==> src/rtl/rv_clint.sv <==
// rv_clint: core-local interruptor (msip, 64-bit mtime, mtimecmp) for a single RV32 hart.
// Optional mtime prescaler is compiled in by defining CLINT_PRESCALE_EN.
module rv_clint #(
  parameter int unsigned ADDR_W    = 16,
  parameter logic [63:0] MTIME_RST = 64'h0,
  parameter int unsigned PRESCALE  = 1
) (
  input  logic              clk,
  input  logic              rst,
  input  logic              ss,
  input  logic              bstart,
  input  logic              ttype,
  input  logic [1:0]        tsize,
  input  logic [ADDR_W-1:0] addr,
  input  logic [31:0]       wdata,
  output logic [31:0]       rdata,
  output logic              done,
  output logic              irq_sw,
  output logic              irq_timer
);

  localparam int unsigned DATA_W = 32;
  localparam logic [ADDR_W-1:0] OFF_MSIP     = ADDR_W'(16'h0000);
  localparam logic [ADDR_W-1:0] OFF_CMP_LO   = ADDR_W'(16'h4000);
  localparam logic [ADDR_W-1:0] OFF_CMP_HI   = ADDR_W'(16'h4004);
  localparam logic [ADDR_W-1:0] OFF_MTIME_LO = ADDR_W'(16'hBFF8);
  localparam logic [ADDR_W-1:0] OFF_MTIME_HI = ADDR_W'(16'hBFFC);

  if (PRESCALE == 0) begin : g_bad_prescale
    $error("rv_clint: PRESCALE must be at least 1");
  end

  logic              msip;
  logic [63:0]       mtime;
  logic [63:0]       mtime_nxt;
  logic [63:0]       mtimecmp;
  logic [ADDR_W-1:0] addr_word;
  logic [3:0]        be;
  logic [DATA_W-1:0] lane_mask;
  logic [DATA_W-1:0] rd_word;
  logic              acc;
  logic              wr;
  logic              rd;
  logic              sel_msip;
  logic              sel_cmp_lo;
  logic              sel_cmp_hi;
  logic              sel_mtime_lo;
  logic              sel_mtime_hi;
  logic              tick;

  function automatic logic [DATA_W-1:0] merge_lanes(input logic [DATA_W-1:0] old_val,
                                                    input logic [DATA_W-1:0] new_val,
                                                    input logic [DATA_W-1:0] mask);
    return (old_val & ~mask) | (new_val & mask);
  endfunction

  assign acc          = ss && bstart;
  assign wr           = acc && ttype;
  assign rd           = acc && !ttype;
  assign addr_word    = {addr[ADDR_W-1:2], 2'b00};
  assign sel_msip     = (addr_word == OFF_MSIP);
  assign sel_cmp_lo   = (addr_word == OFF_CMP_LO);
  assign sel_cmp_hi   = (addr_word == OFF_CMP_HI);
  assign sel_mtime_lo = (addr_word == OFF_MTIME_LO);
  assign sel_mtime_hi = (addr_word == OFF_MTIME_HI);
  assign irq_sw       = msip;

  // Byte-lane strobes; misaligned or reserved sizes fall back to a full word.
  always_comb begin
    be = 4'b1111;
    case (tsize)
      2'd0:    be = 4'b0001 << addr[1:0];
      2'd1:    be = addr[1] ? 4'b1100 : 4'b0011;
      default: be = 4'b1111;
    endcase
    lane_mask = {{8{be[3]}}, {8{be[2]}}, {8{be[1]}}, {8{be[0]}}};
  end

  always_comb begin
    rd_word = '0;
    if (sel_msip)     rd_word = {31'd0, msip};
    if (sel_cmp_lo)   rd_word = mtimecmp[31:0];
    if (sel_cmp_hi)   rd_word = mtimecmp[63:32];
    if (sel_mtime_lo) rd_word = mtime[31:0];
    if (sel_mtime_hi) rd_word = mtime[63:32];
  end

  // A low-word write freezes the whole counter for that edge; a high-word write drops the carry.
  always_comb begin
    mtime_nxt = tick ? (mtime + 64'd1) : mtime;
    if (wr && sel_mtime_lo) begin
      mtime_nxt = {mtime[63:32], merge_lanes(mtime[31:0], wdata, lane_mask)};
    end else if (wr && sel_mtime_hi) begin
      mtime_nxt = {merge_lanes(mtime[63:32], wdata, lane_mask),
                   tick ? (mtime[31:0] + 32'd1) : mtime[31:0]};
    end
  end

`ifdef CLINT_PRESCALE_EN
  localparam int unsigned PS_W = (PRESCALE > 1) ? $clog2(PRESCALE) : 1;

  logic [PS_W-1:0] ps_cnt;
  logic            mtime_wr;

  assign mtime_wr = wr && (sel_mtime_lo || sel_mtime_hi);
  assign tick     = (ps_cnt == PS_W'(PRESCALE - 1));

  always_ff @(posedge clk) begin
    if (rst || mtime_wr) begin
      ps_cnt <= '0;
    end else if (tick) begin
      ps_cnt <= '0;
    end else begin
      ps_cnt <= ps_cnt + PS_W'(1);
    end
  end
`else
  assign tick = 1'b1;
`endif

  always_ff @(posedge clk) begin
    if (rst) begin
      msip      <= 1'b0;
      mtime     <= MTIME_RST;
      mtimecmp  <= '1;
      rdata     <= '0;
      done      <= 1'b0;
      irq_timer <= 1'b0;
    end else begin
      done      <= acc;
      mtime     <= mtime_nxt;
      irq_timer <= (mtime >= mtimecmp);
      if (rd) rdata <= rd_word;
      if (wr && sel_msip && be[0]) msip <= wdata[0];
      if (wr && sel_cmp_lo) mtimecmp[31:0]  <= merge_lanes(mtimecmp[31:0], wdata, lane_mask);
      if (wr && sel_cmp_hi) mtimecmp[63:32] <= merge_lanes(mtimecmp[63:32], wdata, lane_mask);
    end
  end

endmodule

==> config.mk <==
export PLATFORM = ihp-sg13g2
export DESIGN_NAME = rv_clint
export DESIGN_NICKNAME = d
export VERILOG_FILES = /design/src/rtl/rv_clint.sv
export SDC_FILE = /design/constraint.sdc
export NUM_CORES = 1
export LEC_CHECK = 0
export BUFFER_PORTS_ARGS = -buffer_cell sg13g2_buf_2
export CAP_MARGIN = 30
export CELL_PAD_IN_SITES_DETAIL_PLACEMENT = 2
export CELL_PAD_IN_SITES_GLOBAL_PLACEMENT = 2
export CORE_MARGIN = 25
export CORE_UTILIZATION = 39
export CTS_CLUSTER_SIZE = 4
export DETAILED_ROUTE_END_ITERATION = 8
export PLACE_DENSITY = 0.92
export SYNTH_ARGS = -nofsm -noshare
export SYNTH_HDL_FRONTEND = slang
export SYNTH_SLANG_ARGS = --single-unit
==> constraint.sdc <==
create_clock -name clk -period 2.25 [get_ports clk]
set_input_delay 0.45 -clock clk [delete_from_list [all_inputs] [get_ports clk]]
set_output_delay 0.45 -clock clk [all_outputs]
set_load 0.02 [all_outputs]
==> flow_summary.yaml <==
synth:
  synth_top_area_share_pct: 40.0
  synth_warnings: 1
  ys_ff_latch: 163
  yosysTopAreaCell: "dfrbpq_1"
  yosysUniqueCellTypes: 35
  syn_inst: 1443
  syn-cell-area_um2: 19900
  synth_most_common_cell: "o21ai_1"
  synthFlopType: "dfrbpq_1"
  synth_common_cells: "o21ai_1 (191), dfrbpq_1 (163), nand2_1 (158)"
  synth_area_per_cell_um2: 13.8
  yosys-top-cells-area: "dfrbpq_1 (40%), o21ai_1 (8.7%), nand2_1 (5.8%)"
  seq_area_frac_synth_pct: 40.0
pwr:
  sw_frac_of_total_pct: 18.4
  intPower_w: 0.00601
  irDropWorstVdd_v: 0.0186
  comb_power_share_pct: 4.7
  power_frac_seq_pct: 51.6
  powerDensity_nw_per_um2: 316
  p_switching_w: 0.00136
  clockPowerShare_pct: 43.6
  p_leak_nw: 1760
timing:
  fmax_ghz: 0.455
  hold_violations: 0
  slew_headroom_pct: 80.6
  final-setup-viol-count: 0
  worst_slew_pin_slew_ns: 0.487
  finalCritPeriodShare_pct: 97.8
  finalMaxSlewViolations: 0
  drv_fanout: 1
  finalClockSkew_ns: 0.0113
  fin_crit_ns: 2.20
  holdWs_ns: 0.283
  setup-tns-final_ns: 0
clock_tree:
  numCtsBuffers: 49
  root_buffer: "buf_8"
  cts_max_level: 5
  cts_tree: "done"
  clkTransAtPathRegs_ns: 0.03
  clk_latency_ns: 0.39
  cts_hold_buffers: 0
  clockBufferDepth: 3
  cts.sinks: 163
setup_path:
  cp-startpoint: "mtime[3]"
  crit_family: "simple AND/OR/NAND/NOR gates"
  cp_slowest_stage_delay_ns: 0.33
  crit_fanout: 8
  r2r_start: "mtime[3]"
  critical_path_depth: 8
  slowest_stage: "nand3_1"
  worst-path-buf-inv: 2
  endpoint_kind: "flop"
  worst_ep_arrival_time_ns: 2.44
  worstReg2RegEnd: "mtime[34]"
  cp_cell_sequence: "and4_1 -> nand4_1 -> buf_2 -> nor4_2 -> buf_1 -> nand3_1 -> mux2_1 -> a21oi_1"
  r2r_cells: 8
  worst_setup_path_start_kind: "flop"
  cp-endpoint: "mtime[34]"
  cp.required_ns: 2.49
  critPathKind: "reg -> reg"
  r2r_slack_ns: 0.05
routing:
  viasPerCell: 6.99
  drc: 0
  wl_metal4_um: 4460
  wire_per_inst_um: 39.0
  wl_metal2_um: 36000
  wl_metal3_um: 27500
  first_pass_iters: 5
  routed_wl_um: 68100
  num_vias: 12180
  drtAntennaViolNets: 0
  drtIter0Drc: 996
global_routing:
  grt_pass1_wl_um: 99200
  antenna_found_initial: 0
  grt_max_degree: 17
  grt_use_total_pct: 11.3
  grt_pass1_vias: 12410
  grt_overflow: 0
placed_design:
  dpl_cell_area_um2: 21800
  hpwl_um: 47300
  dp_cells: 1685
  gp_congestion: 0.502
  port_buffers: 89
cells_and_area:
  fin_util_pct: 46.4
  design_area_um2: 23400
  nets: 1797
  area_growth_pct: 17.2
  antenna_cells: 0
  layout.cells.non_filler: 1743
  layout-drive-gt1-share_pct: 9.52
floorplanning:
  die_area_um2: 76200
  core.rowCount: 59
  taps: 0
  die_x_um: 276
  start_util_pct: 39.6
  die_y_um: 276
  coreArea_um2: 50300
  ios: 90
flow_run:
  cap_violations: 0
status:
  failed_checks: "max-fanout violations"
  status: "finished with violations"
min_path:
  hp-start: "ss"
  hold_path.class: "in -> reg"
==> cells by family after synthesis <==
kind of cell,after synthesis,share of synthesized area [%]
AOI/OAI and AO/OA,381,18.8
xor gates and xnor gates,25,1.82
buffers and inverters,196,7.42
DFF,163,40.0
muxes,51,4.65
other,1,0.0364
and+or+nand+nor,626,27.2
==> power by group through the flow <==
stage / Combinational [W] / Clock [W] / Sequential [W]
floorplan: 0.000170 / 0 / 0.00385
global placement: 0.000314 / 0 / 0.00384
detailed placement: 0.000325 / 0 / 0.00384
CTS: 0.000336 / 0.00321 / 0.00381
global route: 0.000380 / 0.00335 / 0.00381
finish: 0.000350 / 0.00322 / 0.00381
==> repair_timing <==
| action | 4_1_cts | 5_1_grt |
|---|---|---|
| setup endpoints to repair | 0 | 9 |
| setup buffers | 0 | 6 |
| resized for setup | 0 | 1 |
==> state kept, by name, summed over array words and instances, names as in the netlist <==
signal,flops
irq_timer,1
done,1
mtime,64
irq_sw,1
rdata,32
mtimecmp,64
==> placed cells by master (no fill, tap or decap), types with 16 or more instances in the layout <==
master    instances
nor2_1          134
a221oi_1         25
and2_1           21
dfrbpq_1        163
mux2_1           50
nor2b_1          44
buf_8            36
nand2_1         158
buf_2            97
a21oi_1          96
nor4_1           29
tiehi           163
buf_16           16
nand3_1          74
inv_1            59
o21ai_1         191
buf_1           121
nand4_1          21
nor3_1           54
nand2b_1         46
a22oi_1          54
==> routing by layer <==
| layer | GRT usage (%) | share of wire [%] | vias to the layer above |
|---|---|---|---|
| Metal5 | 0 | 0.021 | - |
| Metal4 | 1.09 | 6.6 | 6 |
| Metal3 | 16.4 | 40 | 525 |
| Metal2 | 29.2 | 53 | 6066 |
| Metal1 | - | - | 5583 |
==> worst register-to-register path, stage delays in order (launching register included) <==
cell      delay (ns)
dfrbpq_1        0.27
and4_1          0.28
nand4_1         0.15
buf_2           0.19
nor4_2          0.30
buf_1           0.24
nand3_1         0.33
mux2_1          0.21
a21oi_1         0.09
==> area by class of cell <==
cell class / count / area (µm²)
clock buffers: 49 / 1500
clock inverters: 3 / 16.3
fillers: 3367 / 26900
inverters: 56 / 305
multi-input cells: 1083 / 10500
flip-flops and latches: 163 / 7990
tie cells: 163 / 1180
repair buffers: 226 / 1900
==> stage by stage <==
| stage | power [W] | worst slack, ns |
|---|---|---|
| 2_1_floorplan | 0.00402 | 0.506 |
| 3_3_place_gp | 0.00415 | 0.101 |
| 3_5_place_dp | 0.00416 | 0.0204 |
| 4_1_cts | 0.00735 | 0.0340 |
| 5_1_grt | 0.00754 | -0.00527 |
| 6_report | 0.00737 | 0.0498 |
==> worst min path at each step <==
stage | cells after the start | slack, ns | to
6_report | 3 | 0.28 | done
5_1_grt | 3 | 0.25 | done
3_5_place_dp | 2 | 0.32 | rdata[24]
2_1_floorplan | 2 | 0.29 | mtime[53]
3_3_place_gp | 2 | 0.31 | mtimecmp[28]
4_1_cts | 3 | 0.25 | done
(Power assumes the default switching activity.)
